`config.mk`:
```
export PLATFORM = ihp-sg13g2
export DESIGN_NAME = pipe_stage_reg_flat
export DESIGN_NICKNAME = d
export VERILOG_FILES = /design/src/rtl/pipe_stage_reg_if.sv /design/src/rtl/pipe_stage_reg.sv /design/src/flat_wrapper.sv
export SDC_FILE = /design/constraint.sdc
export NUM_CORES = 1
export LEC_CHECK = 0
export BUFFER_PORTS_ARGS = -buffer_cell sg13g2_buf_4
export CAP_MARGIN = 20
export CORE_MARGIN = 20
export CORE_UTILIZATION = 50
export CTS_CLUSTER_DIAMETER = 200
export DETAILED_ROUTE_END_ITERATION = 7
export HOLD_SLACK_MARGIN = 0.12
export PLACE_DENSITY = 0.74
export SLEW_MARGIN = 20
export SYNTH_ARGS = -nofsm -noshare
export SYNTH_HDL_FRONTEND = slang
export SYNTH_SLANG_ARGS = --single-unit
export TNS_END_PERCENT = 30
```
`constraint.sdc`:
```
create_clock -name clk -period 2.3 [get_ports clk]
set_clock_uncertainty 0.05 [all_clocks]
set_input_delay 0.46 -clock clk [delete_from_list [all_inputs] [get_ports clk]]
set_output_delay 0.46 -clock clk [all_outputs]
set_load 0.02 [all_outputs]
```
`src/rtl/pipe_stage_reg_if.sv`:
```
// Valid/ready handshake bundle used on both sides of pipe_stage_reg.
//   master: drives valid and data, samples ready (producer side)
//   slave : samples valid and data, drives ready (consumer side)
// Signals:
//   valid  producer holds a valid payload
//   ready  consumer can accept; a transfer occurs when valid && ready
//   data   payload, DATA_W bits
interface pipe_stage_reg_if #(
  parameter int unsigned DATA_W = 64
) ();
  logic              valid;
  logic              ready;
  logic [DATA_W-1:0] data;

  modport master (output valid, output data, input ready);
  modport slave  (input valid, input data, output ready);
endinterface

```
`src/rtl/pipe_stage_reg.sv`:
```
// Pipeline stage register with a valid/ready handshake, an optional two-entry skid buffer and
// a synchronous flush that inserts a programmable bubble.
// Parameters:
//   DATA_W      payload width (>= 1)
//   SKID        1: two entries, registered in_ready; 0: one entry, combinational in_ready
//   BUBBLE_VAL  value driven on out_if.data whenever out_if.valid is low
// Ports:
//   clk     clock, all state updates on the rising edge
//   rst     synchronous active-high reset
//   flush   squash all held payloads and any payload accepted this cycle
//   in_if   upstream handshake (slave side)
//   out_if  downstream handshake (master side)
//   level   entries held: 0, 1 or 2 (2 only when SKID = 1)
module pipe_stage_reg #(
  parameter int unsigned       DATA_W     = 64,
  parameter bit                SKID       = 1'b1,
  parameter logic [DATA_W-1:0] BUBBLE_VAL = '0
) (
  input  logic                     clk,
  input  logic                     rst,
  input  logic                     flush,
  pipe_stage_reg_if.slave          in_if,
  pipe_stage_reg_if.master         out_if,
  output logic [1:0]               level
);

  typedef enum logic [1:0] {StEmpty, StBusy, StFull} state_e;

  state_e            state_q, state_d;
  logic [DATA_W-1:0] main_q, main_d;
  logic [DATA_W-1:0] skid_q, skid_d;
  logic              in_ready_q, in_ready_d;

  logic in_acc, out_acc;
  logic out_valid, in_ready;

  assign out_valid = (state_q != StEmpty);

  // With SKID = 0 the stage can only accept when its single entry is leaving or empty.
  assign in_ready = SKID ? in_ready_q : (out_if.ready || !out_valid);

  assign in_acc  = in_if.valid && in_ready;
  assign out_acc = out_valid && out_if.ready;

  assign in_if.ready  = in_ready;
  assign out_if.valid = out_valid;
  assign out_if.data  = out_valid ? main_q : BUBBLE_VAL;

  always_comb begin
    state_d = state_q;
    main_d  = main_q;
    skid_d  = skid_q;

    unique case (state_q)
      StEmpty: begin
        if (in_acc) begin
          main_d  = in_if.data;
          state_d = StBusy;
        end
      end
      StBusy: begin
        if (in_acc && out_acc) begin
          main_d = in_if.data;
        end else if (in_acc) begin
          // Only reachable with SKID = 1; SKID = 0 never accepts while stalled.
          skid_d  = in_if.data;
          state_d = StFull;
        end else if (out_acc) begin
          main_d  = BUBBLE_VAL;
          state_d = StEmpty;
        end
      end
      StFull: begin
        if (out_acc) begin
          main_d  = skid_q;
          skid_d  = '0;
          state_d = StBusy;
        end
      end
      default: begin
        main_d  = BUBBLE_VAL;
        skid_d  = '0;
        state_d = StEmpty;
      end
    endcase

    // Flush wins over the handshake; an out_acc this cycle has already completed downstream.
    if (flush) begin
      state_d = StEmpty;
      main_d  = BUBBLE_VAL;
      skid_d  = '0;
    end

    in_ready_d = (state_d != StFull);
  end

  always_comb begin
    level = 2'd0;
    unique case (state_q)
      StEmpty: level = 2'd0;
      StBusy:  level = 2'd1;
      StFull:  level = 2'd2;
      default: level = 2'd0;
    endcase
  end

  always_ff @(posedge clk) begin
    if (rst) begin
      state_q    <= StEmpty;
      main_q     <= BUBBLE_VAL;
      skid_q     <= '0;
      in_ready_q <= 1'b1;
    end else begin
      state_q    <= state_d;
      main_q     <= main_d;
      skid_q     <= skid_d;
      in_ready_q <= in_ready_d;
    end
  end

endmodule

```
`src/flat_wrapper.sv`:
```
// flat-port wrapper written by rule: the top's interface ports become plain ports
module pipe_stage_reg_flat 
#(
  parameter int unsigned       DATA_W     = 64,
  parameter bit                SKID       = 1'b1,
  parameter logic [DATA_W-1:0] BUBBLE_VAL = '0
)
  (clk, rst, flush, level, in_if_valid, in_if_data, in_if_ready, out_if_valid, out_if_data, out_if_ready);
  pipe_stage_reg_if #(.DATA_W(DATA_W)) in_if_i ();
  pipe_stage_reg_if #(.DATA_W(DATA_W)) out_if_i ();
  input  logic clk;
  input  logic rst;
  input  logic flush;
  output logic [1:0] level;
  input wire logic [$bits(in_if_i.valid)-1:0] in_if_valid;
  input wire logic [$bits(in_if_i.data)-1:0] in_if_data;
  output wire logic [$bits(in_if_i.ready)-1:0] in_if_ready;
  output wire logic [$bits(out_if_i.valid)-1:0] out_if_valid;
  output wire logic [$bits(out_if_i.data)-1:0] out_if_data;
  input wire logic [$bits(out_if_i.ready)-1:0] out_if_ready;
  assign in_if_i.valid = in_if_valid;
  assign in_if_i.data = in_if_data;
  assign in_if_ready = in_if_i.ready;
  assign out_if_valid = out_if_i.valid;
  assign out_if_data = out_if_i.data;
  assign out_if_i.ready = out_if_ready;
  pipe_stage_reg #(.DATA_W(DATA_W), .SKID(SKID), .BUBBLE_VAL(BUBBLE_VAL)) u_core (.clk(clk), .rst(rst), .flush(flush), .in_if(in_if_i), .out_if(out_if_i), .level(level));
endmodule
```
`ihp-sg13g2_excerpts/config.mk`:
```
# From ihp-sg13g2/config.mk (excerpt)
# A value set with ?= is a default, which the design's own settings replace.
export DONT_USE_CELLS += \
sg13g2_lgcp_1 \
sg13g2_sighold \
sg13g2_slgcp_1 \
sg13g2_dfrbp_2
export CORE_MARGIN ?= 17.5
export PLACE_DENSITY ?= 0.65
export MIN_ROUTING_LAYER    ?= Metal2
export MAX_ROUTING_LAYER    ?= Metal5
```
`ihp-sg13g2_excerpts/tech.lef`:
```
# From ihp-sg13g2/lef/sg13g2_tech.lef (excerpt)
LAYER Metal2
  TYPE ROUTING ;
  DIRECTION VERTICAL ;
  PITCH 0.48 ;
  WIDTH 0.20 ;
END Metal2
LAYER Metal3
  TYPE ROUTING ;
  DIRECTION HORIZONTAL ;
  PITCH 0.42 ;
  WIDTH 0.20 ;
END Metal3
LAYER Metal4
  TYPE ROUTING ;
  DIRECTION VERTICAL ;
  PITCH 0.48 ;
  WIDTH 0.20 ;
END Metal4
LAYER Metal5
  TYPE ROUTING ;
  DIRECTION HORIZONTAL ;
  PITCH 0.42 ;
  WIDTH 0.20 ;
END Metal5
# From ihp-sg13g2/lef/sg13g2_stdcell.lef (excerpt)
SITE CoreSite
  CLASS CORE ;
  SIZE 0.48 BY 3.78 ;
END CoreSite
```
`ihp-sg13g2_excerpts/setRC.tcl`:
```
# From ihp-sg13g2/setRC.tcl (excerpt)
# kohm/um and pF/um, for estimates until the routed wires are extracted.
set_layer_rc -layer Metal2 -resistance 2.53519E-03 -capacitance 1.69121E-04
set_layer_rc -layer Metal3 -resistance 1.54329E-03 -capacitance 1.82832E-04
set_layer_rc -layer Metal4 -resistance 6.31424E-04 -capacitance 1.66454E-04
set_layer_rc -layer Metal5 -resistance 6.84051E-04 -capacitance 8.57431E-05
set_wire_rc -signal -resistance 2.07259E-03 -capacitance 1.73072E-04
set_wire_rc -clock -resistance 2.48603E-03 -capacitance 1.44812E-04
```
`ihp-sg13g2_excerpts/cells.lib`:
```
/* Excerpt of the cell library that the flow read, with its values unchanged. It holds, for a
   selection of cell families, the type with the most instances after synthesis of the first run. It
   also covers part of the worst setup path after synthesis of the first run. Delay tables are given
   for some arcs of that path. Where several tables fit an arc's edges, the slowest sets its delay;
   tables that set no delay on this path are left out. Everything else is left out. */
/* ihp-sg13g2/lib/sg13g2_stdcell_typ_1p20V_25C.lib */
library (sg13g2_stdcell_typ_1p20V_25C) {
  delay_model : table_lookup;
  capacitive_load_unit (1,pf);
  leakage_power_unit : "1pW";
  time_unit : "1ns";
  voltage_unit : "1V";
  input_threshold_pct_fall : 50;
  input_threshold_pct_rise : 50;
  nom_temperature : 25;
  nom_voltage : 1.2;
  output_threshold_pct_fall : 50;
  output_threshold_pct_rise : 50;
  slew_lower_threshold_pct_fall : 20;
  slew_lower_threshold_pct_rise : 20;
  slew_upper_threshold_pct_fall : 80;
  slew_upper_threshold_pct_rise : 80;
  operating_conditions (sg13g2_stdcell_typ_1p20V_25C) {
    process : 1;
    temperature : 25;
    voltage : 1.2;
  }
  lu_table_template (TIMING_DELAY_7x7ds1) {
    variable_1 : input_net_transition;
    variable_2 : total_output_net_capacitance;
  }
  cell (sg13g2_a22oi_1) {
    area : 10.8486;
    pin (Y) {
      direction : "output";
      function : "!((A1*A2)+(B1*B2))";
      timing () {
        related_pin : "B1";
        timing_sense : negative_unate;
        timing_type : combinational;
        when : "(A1 * !A2)";
        cell_rise (TIMING_DELAY_7x7ds1) {
          index_1 ("0.0186, 0.0966, 0.174, 0.3294, 0.6408, 1.263, 2.5074");
          index_2 ("0.001, 0.0234, 0.039, 0.0648, 0.108, 0.18, 0.3");
          values ( \
            "0.0570122, 0.189285, 0.279486, 0.428416, 0.677611, 1.09264, 1.78424", \
            "0.0875936, 0.225227, 0.315707, 0.46484, 0.714441, 1.12967, 1.82213", \
            "0.108453, 0.259634, 0.350844, 0.499918, 0.749359, 1.16515, 1.85599", \
            "0.1374, 0.321113, 0.41991, 0.572738, 0.822456, 1.23777, 1.92887", \
            "0.176961, 0.416226, 0.535882, 0.70812, 0.969771, 1.38781, 2.07851", \
            "0.227735, 0.547114, 0.701041, 0.916426, 1.22169, 1.67299, 2.37297", \
            "0.292571, 0.718108, 0.926576, 1.20906, 1.60081, 2.14383, 2.92616" \
          );
        }
      }
    }
    pin (A1) {
      direction : "input";
      capacitance : 0.00310361;
    }
    pin (A2) {
      direction : "input";
      capacitance : 0.00309569;
    }
    pin (B1) {
      direction : "input";
      capacitance : 0.00303787;
    }
    pin (B2) {
      direction : "input";
      capacitance : 0.00301539;
    }
  }
  cell (sg13g2_buf_8) {
    area : 23.5872;
    pin (X) {
      direction : "output";
      function : "A";
      timing () {
        related_pin : "A";
        timing_sense : positive_unate;
        timing_type : combinational;
        cell_rise (TIMING_DELAY_7x7ds1) {
          index_1 ("0.0186, 0.0966, 0.174, 0.3294, 0.6408, 1.263, 2.5074");
          index_2 ("0.001, 0.1872, 0.312, 0.5184, 0.864, 1.44, 2.4");
          values ( \
            "0.0558704, 0.128711, 0.172578, 0.244419, 0.365035, 0.565099, 0.898737", \
            "0.0936785, 0.167695, 0.211413, 0.283443, 0.403843, 0.604508, 0.938082", \
            "0.118276, 0.194256, 0.23788, 0.309986, 0.430223, 0.630608, 0.964049", \
            "0.153844, 0.234287, 0.277558, 0.348997, 0.468887, 0.668695, 1.00243", \
            "0.202884, 0.292883, 0.335451, 0.406911, 0.526009, 0.725633, 1.05896", \
            "0.269509, 0.377137, 0.419155, 0.489546, 0.608051, 0.806617, 1.13888", \
            "0.359444, 0.487487, 0.536873, 0.606497, 0.725066, 0.923544, 1.25452" \
          );
        }
      }
    }
    pin (A) {
      direction : "input";
      capacitance : 0.00856578;
    }
  }
  cell (sg13g2_dfrbpq_1) {
    area : 48.9888;
    cell_leakage_power : 510.516;
    pin (Q) {
      direction : "output";
      function : "IQ";
    }
    pin (CLK) {
      direction : "input";
      capacitance : 0.00276968;
    }
    pin (D) {
      direction : "input";
      capacitance : 0.00141962;
    }
    pin (RESET_B) {
      direction : "input";
      capacitance : 0.00508666;
    }
    ff (IQ,IQN) {
      clear : "RESET_B'";
      clocked_on : "CLK";
      next_state : "D";
    }
  }
  cell (sg13g2_inv_1) {
    area : 5.4432;
    cell_leakage_power : 63.0032;
    pin (Y) {
      direction : "output";
      function : "!(A)";
    }
    pin (A) {
      direction : "input";
      capacitance : 0.00286745;
    }
  }
  cell (sg13g2_nand2_1) {
    area : 7.2576;
    cell_leakage_power : 81.2456;
    pin (Y) {
      direction : "output";
      function : "!(A*B)";
    }
    pin (A) {
      direction : "input";
      capacitance : 0.00288593;
    }
    pin (B) {
      direction : "input";
      capacitance : 0.00297812;
    }
  }
  cell (sg13g2_o21ai_1) {
    area : 9.072;
    cell_leakage_power : 126.64;
    pin (Y) {
      direction : "output";
      function : "!((A1+A2)*B1)";
    }
    pin (A1) {
      direction : "input";
      capacitance : 0.00337155;
    }
    pin (A2) {
      direction : "input";
      capacitance : 0.0033406;
    }
    pin (B1) {
      direction : "input";
      capacitance : 0.00320963;
    }
  }
  cell (sg13g2_or2_1) {
    area : 9.072;
    pin (X) {
      direction : "output";
      function : "(A+B)";
      timing () {
        related_pin : "B";
        timing_sense : positive_unate;
        timing_type : combinational;
        cell_fall (TIMING_DELAY_7x7ds1) {
          index_1 ("0.0186, 0.0966, 0.174, 0.3294, 0.6408, 1.263, 2.5074");
          index_2 ("0.001, 0.0234, 0.039, 0.0648, 0.108, 0.18, 0.3");
          values ( \
            "0.0860163, 0.150795, 0.186651, 0.244755, 0.340859, 0.500857, 0.767174", \
            "0.117977, 0.183621, 0.219802, 0.277703, 0.373874, 0.533891, 0.800031", \
            "0.140645, 0.207804, 0.244218, 0.302437, 0.398807, 0.558768, 0.825166", \
            "0.173712, 0.24389, 0.280525, 0.338969, 0.435678, 0.595908, 0.862273", \
            "0.219241, 0.296161, 0.333912, 0.39195, 0.488291, 0.648049, 0.914875", \
            "0.278542, 0.368128, 0.406942, 0.465618, 0.561354, 0.720658, 0.987016", \
            "0.355177, 0.464747, 0.507278, 0.568846, 0.667107, 0.827075, 1.09223" \
          );
        }
      }
    }
    pin (A) {
      direction : "input";
      capacitance : 0.00246875;
    }
    pin (B) {
      direction : "input";
      capacitance : 0.00229712;
    }
  }
}
```
# Word level (Yosys, flattened, before mapping)
# Cells that the tools add are included.
dict set report totals {
  register_bits 131
  wordCells 39
  out_inout_bits 68
}
dict set report classes {
  n_reduce_logical 8
  muxes 17
  n_bitwise 1
  eq_ne 9
}
# operator n
set ops {}
lappend ops {{64-bit 2-to-1 mux} 7}
lappend ops {{64-bit one-hot mux with 3 select lines} 2}
lappend ops {{2-bit 2-to-1 mux} 6}
lappend ops {{4-bit AND reduction} 2}
lappend ops {{2-bit by 1-bit != test with 1-bit output (second input constant)} 3}
lappend ops {{2-bit one-hot mux with 3 select lines} 1}
lappend ops {{2-bit != test (second input constant)} 2}
lappend ops {{2-bit one-hot mux with 2 select lines} 1}
lappend ops {{1-bit logical AND} 3}
lappend ops {{3-bit by 1-bit != test with 1-bit output (second input constant)} 1}
lappend ops {{3-bit != test (second input constant)} 1}
lappend ops {{2-bit by 1-bit == test with 1-bit output (second input constant)} 1}
lappend ops {{2-bit == test (second input constant)} 1}
lappend ops {{2-bit logical NOT} 1}
lappend ops {{2-bit nonzero test} 1}
lappend ops {{2-bit OR reduction} 1}
lappend ops {{1-bit inverter} 1}

# Logic depth before layout (Yosys ltp)
# Gate-level depths: netlist of the first run.
dict set report depth {
  word_depth 8
  ltp_mapped 8
  mapped_depth_nobuf 4
}

# Least setup slack after synthesis of the first run
# No wires, ideal clock.
dict set report synth_path {
  path_type {input -> register}
  startpoint {input port out_if_ready}
  endpoint {register u_core.main_q[10]}
  arrival_time_ps 1089
  slack_ps 1023
  cell_stages 7
  setup_ps 138
  t_required_ps 2112
  path_cell_list {buf_8 > or2_1 > a22oi_1 > buf_8 > buf_8 > o21ai_1 > a221oi_1}
}
dict set report synth_via {
  elab_chain_len 4
  elab_cells_between_ends 8
  classes_between {eq/ne: 3; mux: 2; reduce/logical: 3}
}
# element line
set synth_lines {}
lappend synth_lines {{start: declaration} flat_wrapper.sv:20} ;# input wire logic [$bits(out_if_i.ready)-1:0] out_if_ready;
lappend synth_lines {{1-bit logical AND (*)} pipe_stage_reg.sv:43} ;# assign out_acc = out_valid && out_if.ready;
lappend synth_lines {{1-bit logical AND} pipe_stage_reg.sv:62} ;# if (in_acc && out_acc) begin
lappend synth_lines {{3-bit != test (no line) (tied with other cells)} -}
lappend synth_lines {{4-bit AND reduction (no line) or 64-bit one-hot mux with 3 select lines (tied branches)} -}
lappend synth_lines {{end signal: assignment} pipe_stage_reg.sv:115} ;# main_q <= main_d;
lappend synth_lines {{end: declaration} pipe_stage_reg.sv:30} ;# logic [DATA_W-1:0] main_q, main_d;
# Every way passes the cells marked *; elsewhere a longest branch is shown, timed or not.
# A chain may end at the register's enable or synchronous reset.

# Worst setup path in the final report of the first run
dict set report layout_path {
  startpoint {register u_core.state_q[0]}
  endpoint {output port out_if_data[5]}
}
dict set report layout_via {
  elab_chain_len 2
}
# element line
set layout_lines {}
lappend layout_lines {{start: declaration} pipe_stage_reg.sv:29} ;# state_e state_q, state_d;
lappend layout_lines {{start signal: assignment} pipe_stage_reg.sv:109} ;# state_q <= StEmpty;
lappend layout_lines {{start signal: assignment} pipe_stage_reg.sv:114} ;# state_q <= state_d;
lappend layout_lines {{2-bit nonzero test} pipe_stage_reg.sv:37} ;# assign out_valid = (state_q != StEmpty);
lappend layout_lines {{64-bit 2-to-1 mux} pipe_stage_reg.sv:47} ;# assign out_if.data = out_valid ? main_q : BUBBLE_VAL;
lappend layout_lines {{end: declaration} flat_wrapper.sv:19} ;# output wire logic [$bits(out_if_i.data)-1:0] out_if_data;
# No other way between the ends.

# The excerpt's cells in the synthesized netlist of the first run
# lib_cell n area_um2
set synth_cell_usage {}
lappend synth_cell_usage {dfrbpq_1 131 6417.5}
lappend synth_cell_usage {nand2_1 131 950.7}
lappend synth_cell_usage {o21ai_1 130 1179.4}
lappend synth_cell_usage {inv_1 68 370.1}
lappend synth_cell_usage {buf_8 36 849.1}
lappend synth_cell_usage {a22oi_1 2 21.7}
lappend synth_cell_usage {or2_1 2 18.1}
lappend synth_cell_usage {{types not in the excerpt (18)} 249 2701.6}
lappend synth_cell_usage {total 749 12508.4}

# Slew, load and delay along the worst setup path after synthesis of the first run
# No wires, ideal clock.
dict set report synth_launch {
  path_type {input -> register}
  port_arrival_ns 0.4600
}
# lib_cell arc edges in_slew_ns fanout load_cap_pF cell_delay_ns out_arrival_ns
set synth_arcs {}
lappend synth_arcs {buf_8 A->X fall->fall 0.0000 7 0.0186 0.0604 0.5204}
lappend synth_arcs {or2_1 B->X fall->fall 0.0220 1 0.0029 0.0929 0.6132}
lappend synth_arcs {a22oi_1 B1->Y fall->rise 0.0277 1 0.0087 0.1063 0.7196}
lappend synth_arcs {buf_8 A->X rise->rise 0.1129 10 0.0654 0.1246 0.8442}
lappend synth_arcs {buf_8 A->X rise->rise 0.0490 10 0.0330 0.0832 0.9274}
lappend synth_arcs {o21ai_1 B1->Y rise->fall 0.0311 1 0.0030 0.0424 0.9698}
lappend synth_arcs {a221oi_1 B2->Y fall->rise 0.0397 1 0.0014 0.1188 1.0886}
dict set report synth_capture {
  arrival_time_ns 1.0886
  t_required_ns 2.1119
  slack_ns 1.0233
}

==> results, run 1 <==
- The flow inserted 0 tap cells.
- The synthesized area per cell is 16.7 sq um.
- From synthesis to final layout, the design area changed by 31.2%.
- For this run, the post-layout net count is 1171.
- Entering global routing, the biggest net connects 17 pins.
- For this design the static power due to leakage is 0.620 uW.
- Data on the critical path is required at its endpoint by 1.79 ns.
- After routing the design area is 16400 sq um.
- Summed over its instances, the top area cell type makes up 51.3% of the synthesized netlist area.
- The max-slew violation count was 0.
- The initialized floorplan defines 41 standard-cell rows.
- In this run the number of H-tree levels came out at 5.
- The worst min-delay path startpoint is in_if_data[59].
- Counting the buffers created by CTS gives 49.
- The run finished, with violations left.
- The number of global-route vias before repair is 5989.
- The cell area after placement is 14900 sq um.
- The max-cap violation count is 0.
- The core region area is 24500 sq um.
- The largest area contributor in the netlist is sg13g2_dfrbpq_1.
- The type of the worst setup path is reg -> out.
- The die is 198 um wide.
- Summed over all layers, the global routing overflow is 0.
- The final count of hold timing violations was 0.
- The cell count after synthesis came out at 749.
- The remaining number of nets flagged by the antenna check after routing is 0.
- The number of cells in the finished layout apart from fillers is 1103.
- The sum of net half-perimeters after detailed placement is 20.5 mm.
- The worst path needs 1.96 ns of the cycle, external delays included.
- After clock tree synthesis, the clock-pin slew on the worst setup and hold paths is 0.03 ns.
- The final setup TNS is 0 ns.
- The post-route fraction of the period consumed by the critical path is 85.1%.
- The final-report setup violation count is 0.
- In the post-synthesis netlist, the biggest area contributors are sg13g2_dfrbpq_1, sg13g2_o21ai_1, sg13g2_nand2_1, sg13g2_a221oi_1, sg13g2_buf_8.
- The origin of the worst setup path is u_core.state_q[0].
- The clock latency at the later pin of the worst-skew pair is 0.36 ns.
- The number of antenna violations at the first check in global routing came to 0.
- Along the worst path, the maximum fanout reaches 8.
- Setup repair after global routing left no endpoint under its margin.
- The last weighted congestion value of the routability-driven placer is 0.515.
- The routed via count divided by cell count is 5.41.
- For this configuration, the core starts out at a cell density of 51.1%.
- Counting distinct cell types in the post-synthesis netlist gives 25.
- TritonCTS built the clock tree.
- The first-pass GRT wire length is 39.7 mm.
- The total global-route track usage is 8.75%.
- The number of detailed-routing iterations run before antenna repair is 4.
- The checks that failed: fanout limit.
- The maximum frequency from static timing analysis is 511 MHz.
- The number of setup buffers added after CTS is 0.
- By count the netlist is led by sg13g2_dfrbpq_1, sg13g2_nand2_1, sg13g2_o21ai_1, sg13g2_inv_1, sg13g2_nor2_1.
- The sum of routed wire length over all layers is 25.7 mm.
- The total of warnings raised by yosys is 1.
- Summing over every cut layer, the via total after detailed routing is 5971.
- The number of sinks on the clock net is 131.
- On the worst path, the slowest cell contributes a delay of 0.26 ns.
- In this design, the critical path's most frequently occurring cell is sg13g2_buf_1.
- The clock root buffer is sg13g2_buf_8.
- After synthesis, flip-flops and latches occupy 51.3% of the total area.
- The floorplan step defined a die boundary enclosing 39300 sq um.
- The fraction of layout instances using a drive strength above 1 is 18.4%.
- For this design, the CTS-stage hold fixing added 0 buffers.
- The critical path's top delay family is buffers and inverters.
- The worst hold-check path type is in -> reg.
- Fill cells in the final layout number 1217.
- Data on the critical path arrives at its endpoint at 1.45 ns.
- During I/O placement, the number of pins put on the boundary was 137.
- The repair_antennas step left the layout with diodes totalling 0.
- The number of violations reported at the end of detailed-routing iteration 0 is 372.
- In the synthesized netlist the dominant register cell turns out to be sg13g2_dfrbpq_1.
- STA classifies the critical path endpoint as an output port.
- The remaining max-slew budget at the tightest pin is 86.9%.
- Including well taps, the total number of placed cells is 1051.
- The synthesized design contains 131 register bits.
- The sort of element at the start of the critical path is a flop.
- The post-detailed-route DRC marker count is 0.
- The slew at the pin closest to its max-slew limit is 0.329 ns.
- The signal on the critical path passes through nor2_2, buf_1, buf_1, nor2_1, buf_4.
- In this run, post-CTS repair resized a total of 0 instances.
- The number of buffers and inverters on the critical path is 3.
- The deepest clock path buffer count is 3.
- In this run the cell area of the synthesized design comes to 12500 sq um.
- The number of input and output port buffers inserted is 136.
- Among all stages on the critical path, the largest delay is contributed by sg13g2_buf_1.
- Dividing the detail-routed wire length by the instance count gives 23.3 um.
- In this run the power density over the cells is 394 nW/um^2.
- The maximum vdd ir drop is 8.04 mV.
- The number of max-fanout violations in the final report is 1.
- Across all setup checks in the final design, the least slack found is 0.343 ns.
- The post-placement worst setup slack is 0.391 ns.
- The worst reg2reg path startpoint is u_core.state_q[1].
- The vertical die dimension is 198 um.
==> kinds of logic after synthesis <==
family | count (synthesis) | share of synthesized area [%]
flip-flops | 131 | 51.3
buffers and inverters | 143 | 14.2
AND/OR/NAND/NOR | 275 | 17.2
AO/OA/AOI/OAI | 199 | 17.3
other | 1 | 0.0580
==> area by class of cell <==
type / count / area, sq um / share of cell area (%)
Multi-Input combinational cell: 474 / 4310 / 26.3
Sequential cell: 131 / 6420 / 39.1
Timing Repair Buffer: 247 / 2840 / 17.3
Clock inverter: 3 / 16.3 / 0.0995
Clock buffer: 49 / 1500 / 9.16
Inverter: 68 / 370 / 2.25
Tie cell: 131 / 951 / 5.79
==> layer usage <==
layer | wire, um | GRT usage (%) | vias to the layer above
Metal1 | - | - | 3234
Metal2 | 14200 | 22.8 | 2603
Metal3 | 10800 | 13.2 | 131
Metal4 | 672 | 0.0342 | 3
Metal5 | 32 | 0 | -
==> cell usage in the layout (no fill, tap or decap) <==
| cell | Yosys | routed |
|---|---|---|
| sg13g2_a21oi_1 | 1 | 1 |
| sg13g2_a221oi_1 | 64 | 64 |
| sg13g2_nor3_1 | 2 | 2 |
| sg13g2_a22oi_1 | 2 | 2 |
| sg13g2_nand3_1 | 66 | 66 |
| sg13g2_dfrbpq_1 | 131 | 131 |
| sg13g2_nor2_2 | 1 | 1 |
| sg13g2_nand2_1 | 131 | 131 |
| sg13g2_buf_1 | 20 | 96 |
| sg13g2_a21oi_2 | 1 | 1 |
| sg13g2_and2_1 | 2 | 2 |
| sg13g2_a21o_1 | 1 | 1 |
| sg13g2_nor2b_1 | 1 | 1 |
| sg13g2_o21ai_1 | 130 | 130 |
| sg13g2_buf_4 | 3 | 140 |
| sg13g2_inv_1 | 68 | 71 |
| sg13g2_nand3b_1 | 1 | 1 |
| sg13g2_buf_8 | 36 | 34 |
| sg13g2_buf_2 | 10 | 10 |
| sg13g2_or3_1 | 1 | 1 |
| sg13g2_tiehi | 1 | 131 |
| sg13g2_buf_16 | 6 | 16 |
| sg13g2_nand2_2 | 1 | 1 |
| sg13g2_nor2_1 | 67 | 67 |
| sg13g2_or2_1 | 2 | 2 |
==> flip-flops by register name, indices dropped and copies added, names as in the netlist <==
name	flops
u_core.state_q	2
u_core.in_if.ready	1
u_core.main_q	64
u_core.skid_q	64
==> tightest hold or removal path, delay by kind of cell <==
family	cells	cell delay (ns)
buffers and inverters	1	0.06
AO/OA/AOI/OAI	1	0.04
AND/OR/NAND/NOR	1	0.03
==> report_power, final <==
group | internal, uW | switching [uW]
Combinational | 151 | 250
Sequential | 3170 | 11.0
Clock | 2060 | 825
==> final timing paths <==
path	end	slack [ns]	cells after the start
min	u_core.skid_q[59]	0.21	3
min reg2reg	u_core.skid_q[24]	0.24	2
max reg2reg	u_core.main_q[2]	0.53	8
max	out_if_data[5]	0.34	5
==> metrics by stage <==
step | hold WS (ns) | utilization (%) | total power [uW]
floorplan | 0.224 | - | 3500
global placement | 0.232 | 60.8 | 3590
detailed placement | 0.236 | 60.9 | 3600
CTS | 0.196 | 67.1 | 6480
global route | 0.190 | 67.1 | 6640
finish | 0.214 | 67.1 | 6470
Power figures use the tool's default switching activity.
==> run 2, diff against run 1 <==
ABC_CLOCK_PERIOD_IN_PS = 2300   (was default)
CORE_UTILIZATION = 61   (was 50)
MAX_ROUTING_LAYER = Metal4   (was default)
PLACE_DENSITY = 0.88   (was 0.74)
==> run 2 against run 1 <==
Compared with the run above:
- the run still ends with fanout limit unresolved
- routed wire length rose by 6.4%
- first-iteration DRC count rose by 12%
- flip-flop and latch count stayed put
- maximum frequency fell by 5.2%
- largest power group unchanged
==> results, run 2 (synthesis gave the netlist of run 1 again) <==
- The run finished, with violations left.
- The final reports fail on fanout limit.
- The H-tree generated during clock tree synthesis spans 5 levels.
- After detailed routing, the average wire length per cell comes to 25.0 um.
- After clock tree synthesis, the clock-pin slew on the worst setup and hold paths is 0.02 ns.
- The top cell types in the final layout, fill and taps aside, are sg13g2_buf_4, sg13g2_nand2_1, sg13g2_dfrbpq_1, sg13g2_tiehi, sg13g2_o21ai_1.
- The number of max-fanout violations in the final report is 1.
- The well tap count is 0.
- After global routing the overflow that remains totals 0.
- Counting the fill cells in the layout gives 758.
- The worst path arrival time is 1.55 ns.
- After detailed placement, the design holds a cell count of 1045.
- In this run the standard cell core region covers 20000 sq um.
- The routed layout has 6362 vias.
- The number of setup buffers added after CTS is 0.
- The area of the die is 33600 sq um.
- The count of cells resized by post-cts repair is 0.
- The worst endpoint required time is 1.79 ns.
- Setup total negative slack on the finished layout was measured at 0 ns.
- The sum of routed wire length over all layers is 27.4 mm.
- The number of global-route vias before repair is 6357.
- The post-detailed-route DRC marker count is 0.
- The worst pin sits at a relative slew slack of 88.1%.
- The number of detailed-routing iterations run before antenna repair is 5.
- The static power due to leakage is 0.364 uW.
- The max-slew violation count is 0.
- The later pin in the worst-skew pair is clocked with a latency of 0.36 ns.
- The minimum clock period after layout is 2.06 ns.
- The tool flagged a number of max-cap violations equal to 0.
- The total CTS buffers is 49.
- The library cell used most frequently in the layout, excluding fill and tap cells, is sg13g2_buf_4.
- For the pin with the worst max-slew slack, the measured transition is 0.298 ns.
- The horizontal extent of the die is 183 um.
- The deepest clock path buffer count is 3.
- The largest fanout on the critical path is 8.
- The floorplan row count is 37.
- The largest net degree at the start of global routing is 17.
- The number of antenna violations at the first check in global routing is 0.
- Global routing used 15.2% of the available tracks.
- The Metal2 wire length is 14.8 mm.
- The post-route netlist has 17.7% of its cells at a drive strength greater than 1.
- After clock tree synthesis, the flow added hold-fix buffers numbering 0.
- STA classifies the critical path endpoint as an output port.
- Of the available clock period, the critical path in the final layout requires 89.7%.
- The worst setup path is launched from a flop.
- The number of violations reported at the end of detailed-routing iteration 0 is 418.
- The routed via count divided by cell count is 5.80.
- The worst min-delay path endpoint is u_core.skid_q[26].
- The last weighted congestion value of the routability-driven placer is 0.645.
- Setup repair after global routing left no endpoint under its margin.
- The antenna diode instance count is 0.
- Port buffering added 136 buffers.
- The worst register-to-register path begins at u_core.state_q[0].
- The area growth from synthesis to layout is 30.5%.
- In the final layout, the registers with the most flip-flops are u_core.main_q x64, u_core.skid_q x64, u_core.state_q x2.
- The setup path with the least slack is of type reg -> out.
- The share of the core filled with cells in the final layout is 81.6%.
- The clock root buffer is sg13g2_buf_8.
- The internal reg-to-reg setup slack is 0.59 ns.
- The ratio of total power to cell area is 398 nW/um^2.
- The vertical die dimension is 183 um.
- The critical register-to-register path endpoint is u_core.main_q[52].
- The tightest min-delay check is of the in -> reg type.
- The CTS tree is built.
- The remaining number of nets flagged by the antenna check after routing is 0.
- Wire segments on Metal3 add up to 11.2 mm in the final route.
- Counting cells, the worst reg-to-reg path comes to 6.
- The first-pass GRT wire length is 42.6 mm.
- The effective utilization at floorplan is 62.5%.
- The finished layout holds 1097 standard cells, fillers aside.
- The final count of hold timing violations is 0.
- The worst min-delay path startpoint is in_if_data[26].
- The origin of the worst setup path is u_core.state_q[0].
- The net count of the finished layout is 1165.
- The cell depth of the worst min-delay path is 3.
- Across the VDD grid, the largest voltage drop is 8.23 mV.
- The final-report setup violation count is 0.
- The number of sinks on the clock net is 131.
- After legalization and detailed placement, the total HPWL measured 20.1 mm.
- The maximum frequency from static timing analysis is 485 MHz.
- After detailed routing, the Metal4 layer carries 1.37 mm of wire.
- For this design the top-level I/O count stands at 137.
## run 2: how the worst max path moves through the flow
stage	to	slack (ns)	cells after the start
after floorplan	u_core.main_q[10]	1.02	7
after global placement	u_core.main_q[16]	0.55	7
after detailed placement	u_core.main_q[16]	0.50	7
after CTS	out_if_data[24]	0.21	6
after global routing	out_if_data[23]	0.07	6
final	out_if_data[24]	0.24	6
## run 2: final cells by class
cell class                 instances  area (sq um)  share of cell area, %
sequential                       131          6420                   39.3
multi-input combinational        474          4310                   26.4
timing repair buffer             241          2750                   16.8
clock buffer                      49          1500                   9.22
tie                              131           951                   5.83
inverter                          68           370                   2.27
clock inverter                     3          16.3                  0.100
## run 2: stage by stage
step	worst slack, ns	instance area (sq um)	total power, uW	hold slack (ns)
6_report	0.237	16300	6490	0.213
3_5_place_dp	0.503	14800	3590	0.236
4_1_cts	0.208	16300	6490	0.199
2_1_floorplan	1.02	13500	3500	0.224
5_1_grt	0.0682	16300	6650	0.192
3_3_place_gp	0.546	14800	3570	0.232
## run 2: report_power, final
| part | total, uW | switching (uW) | internal, uW |
|---|---|---|---|
| Sequential | 3180 | 12.6 | 3170 |
| Clock | 2910 | 850 | 2060 |
| Combinational | 404 | 258 | 145 |
## run 2: critical path, stage by stage, from the launching register on
cell	delay, ns
sg13g2_dfrbpq_1	0.25
sg13g2_nor2_2	0.23
sg13g2_buf_2	0.20
sg13g2_buf_1	0.17
sg13g2_buf_1	0.18
sg13g2_nor2_1	0.07
sg13g2_buf_4	0.09
## run 2: layer usage
layer | up-vias | part of all wire [%] | GRT usage, %
Metal5 | - | 0 | -
Metal2 | 2885 | 54 | 29.6
Metal3 | 243 | 41 | 15.4
Metal4 | 0 | 5.0 | 0.511
Metal1 | 3234 | - | -
==> run 3, diff against run 2 <==
BUFFER_PORTS_ARGS = -buffer_cell sg13g2_buf_2   (was -buffer_cell sg13g2_buf_4)
CORE_MARGIN = 25   (was 20)
==> run 3 against run 2 <==
Compared with the run above:
- the flow still finishes with violations (fanout limit)
- combinational power decreased by 8.9%
- register-to-register slack improved by 0.10 ns
- flip-flop and latch count unchanged
- core utilization decreased by 3.1 points
- sequential power about the same
- maximum frequency increased by 5.2%
- critical endpoint is now out_if_data[60]
- largest cell class unchanged
==> results, run 3 (synthesis gave the netlist of run 1 again) <==
- The largest fanout on the critical path is 8.
- TritonCTS created 49 clock buffers.
- The ratio of total power to cell area is 412 nW/um^2.
- The worst setup path is captured at an output port.
- The number of antenna diodes in the final layout is 0.
- At the worst endpoint, the arrival time is 1.45 ns.
- The final reports fail on fanout limit.
- The horizontal extent of the die is 193 um.
- Counting tap cells, the placed design contains a total of 1051 instances.
- Of the total power, combinational logic draws 5.7%.
- The clock latency at the later pin of the worst-skew pair is 0.36 ns.
- In the final layout, the registers with the most flip-flops are u_core.main_q x64, u_core.skid_q x64, u_core.state_q x2.
- The clock passes through at most 3 buffers.
- Measured along the y axis, the die boundary spans 193 um.
- Counting instances, the worst hold path has a depth of 3.
- The count of buffers added on input and output ports is 136.
- The critical path's top delay family is buffers and inverters.
- The final-report setup violation count is 0.
- The part of the total power dissipated in the clock network is 45.0%.
- The cell with the largest stage delay on the worst path is sg13g2_buf_1.
- The overall power consumption is 6450 uW.
- The effective utilization at floorplan is 62.7%.
- The fill cell instance count of the final layout is 810.
- Setup repair after global routing left no endpoint under its margin.
- Net switching is 17.2% of the power.
- STA classifies the critical path startpoint as a flop.
- For this run, the total global-route usage over all layers was measured as 13.3%.
- The run finished, with violations left.
- The design received a total of 0 well taps at floorplan.
- The number of antenna violations at the first check in global routing came to 0.
- The number of violations reported at the end of detailed-routing iteration 0 is 391.
- The routed layout has 6155 vias.
- The type of the worst setup path is reg -> out.
- TritonCTS built the clock tree.
- Of the available clock period, the critical path in the final layout requires 85.3%.
- For this design the static power due to leakage is 0.381 uW.
- Routability-driven placement finished with a final weighted congestion of 0.649.
- The largest single stage delay on the critical path is 0.21 ns.
- Static timing analysis puts the maximum clock frequency at 510 MHz.
- After detailed routing, the number of remaining DRC violations is 0.
- The max-cap violation count is 0.
- The region available for standard cell placement spans 19900 sq um.
- The worst hold-check path type is in -> reg.
- The count of cells along the worst register-to-register path is 8.
- The final count of hold timing violations came to 0.
- The signal on the critical path passes through buf_1, nor2_2, buf_1, buf_1, nor2_1, buf_2.
- Entering global routing, the biggest net connects 17 pins.
- The worst reg2reg path startpoint is u_core.state_q[1].
- The cts-stage hold buffer count is 0.
- The cell repeated most along the worst path is sg13g2_buf_1.
- The number of max-fanout violations in the final report was 1.
- The count of cells resized by post-cts repair is 0.
- In the final layout, flip-flops and latches occupy 6420 sq um.
- The floorplan row count is 37.
- The maximum vdd ir drop is 9.35 mV.
- The final setup TNS is 0 ns.
- The remaining global-route overflow is 0.
- The number of detailed-routing iterations run before antenna repair is 4.
- The first global-routing pass estimated 41.2 mm of wire.
- The clock tree synthesis step divided the H-tree into 5 levels.
- The number of global-route vias before repair came to 6242.
- The worst endpoint required time is 1.79 ns.
- The sequential group share of total power is 49.3%.
- For the pin with the worst max-slew slack, the measured transition is 0.269 ns.
- The max-slew violation count was 0.
- The library cells used most frequently in the layout, excluding fill and tap cells, are sg13g2_buf_2, sg13g2_nand2_1, sg13g2_dfrbpq_1, sg13g2_tiehi, sg13g2_o21ai_1.
- The clock root buffer is sg13g2_buf_8.
- Buffers added to address setup during post-CTS repair amount to 0.
- After detailed routing, the total wire length is 26.7 mm.
- The worst hold slack after final layout is 0.218 ns.
- The average wire per cell in the routed design is 24.2 um.
- The final layout contains 1171 nets.
- The number of buffers and inverters on the critical path is 4.
- The remaining number of nets flagged by the antenna check after routing is 0.
- The relative area change from synthesis to final layout is 25.0%.
- The remaining max-slew budget at the tightest pin is 89.3%.
- The total stage count of the critical path is 6.
- The commonest non-fill, non-tap cell in the layout is sg13g2_buf_2.
- Summing all multi-input logic gate instances after layout gives 4310 sq um.
- The clock net in this run drives a total of 131 sinks.
- The clock-pin slew reported for the worst setup and hold paths after clock tree synthesis is 0.03 ns.
- The minimum clock period after layout is 1.96 ns.
- Dividing the detail-routed via count by the number of cells gives 5.58.
- For flop-to-flop paths, the worst setup slack is 0.69 ns.
- The switching component of the power is 1110 uW.
- The finished layout holds 1103 standard cells, fillers aside.
- In this run the most critical hold path is launched from in_if_data[3].
- The internal portion of the total power is 5340 uW.
- The worst register-to-register path ends at u_core.main_q[13].
- The die covers 37300 sq um.
- Pin placement for this block handled 137 I/O pins.
- The sum of net half-perimeters after detailed placement is 20.1 mm.
- The worst hold path terminates at u_core.skid_q[3].
- In the final layout, the share of cells above drive strength 1 is 17.8%.
==> run 3: how the worst max path moves through the flow <==
stage	from	slack, ns	end
final	u_core.state_q[1]	0.34	out_if_data[60]
after floorplan	out_if_ready	1.02	u_core.main_q[10]
after global routing	u_core.state_q[1]	0.19	out_if_data[4]
after detailed placement	out_if_ready	0.49	u_core.main_q[13]
after global placement	out_if_ready	0.55	u_core.main_q[9]
after CTS	u_core.state_q[1]	0.30	out_if_data[4]
==> run 3: tightest hold or removal path, stage by stage <==
cell            delay (ns)
sg13g2_buf_2          0.06
sg13g2_nand3_1        0.04
sg13g2_o21ai_1        0.04
==> run 3: final cells by class <==
type	count	area share, %
sequential	131	41.0
multi-input combinational	474	27.6
timing repair buffer	247	13.2
clock buffer	49	9.62
tie	131	6.08
inverter	68	2.37
clock inverter	3	0.104
==> run 3: power groups by stage <==
stage / combinational, uW / sequential, uW / clock, uW
2_1_floorplan: 307 / 3200 / 0
3_3_place_gp: 347 / 3200 / 0
3_5_place_dp: 355 / 3200 / 0
4_1_cts: 361 / 3180 / 2910
5_1_grt: 411 / 3180 / 3030
6_report: 368 / 3180 / 2910
==> run 3: stage by stage <==
| stage | setup slack [ns] | util, % | area (sq um) |
|---|---|---|---|
| floorplan | 1.02 | - | 13500 |
| global placement | 0.552 | 70.8 | 14100 |
| detailed placement | 0.494 | 70.8 | 14100 |
| CTS | 0.296 | 78.4 | 15600 |
| global route | 0.195 | 78.4 | 15600 |
| finish | 0.338 | 78.4 | 15600 |
==> run 3: routing by layer <==
layer / share of wire, % / global-route usage, % / wire (um)
Metal5: 0 / - / 0
Metal3: 41 / 14.0 / 11100
Metal4: 4.6 / 0.218 / 1230
Metal2: 54 / 25.5 / 14400
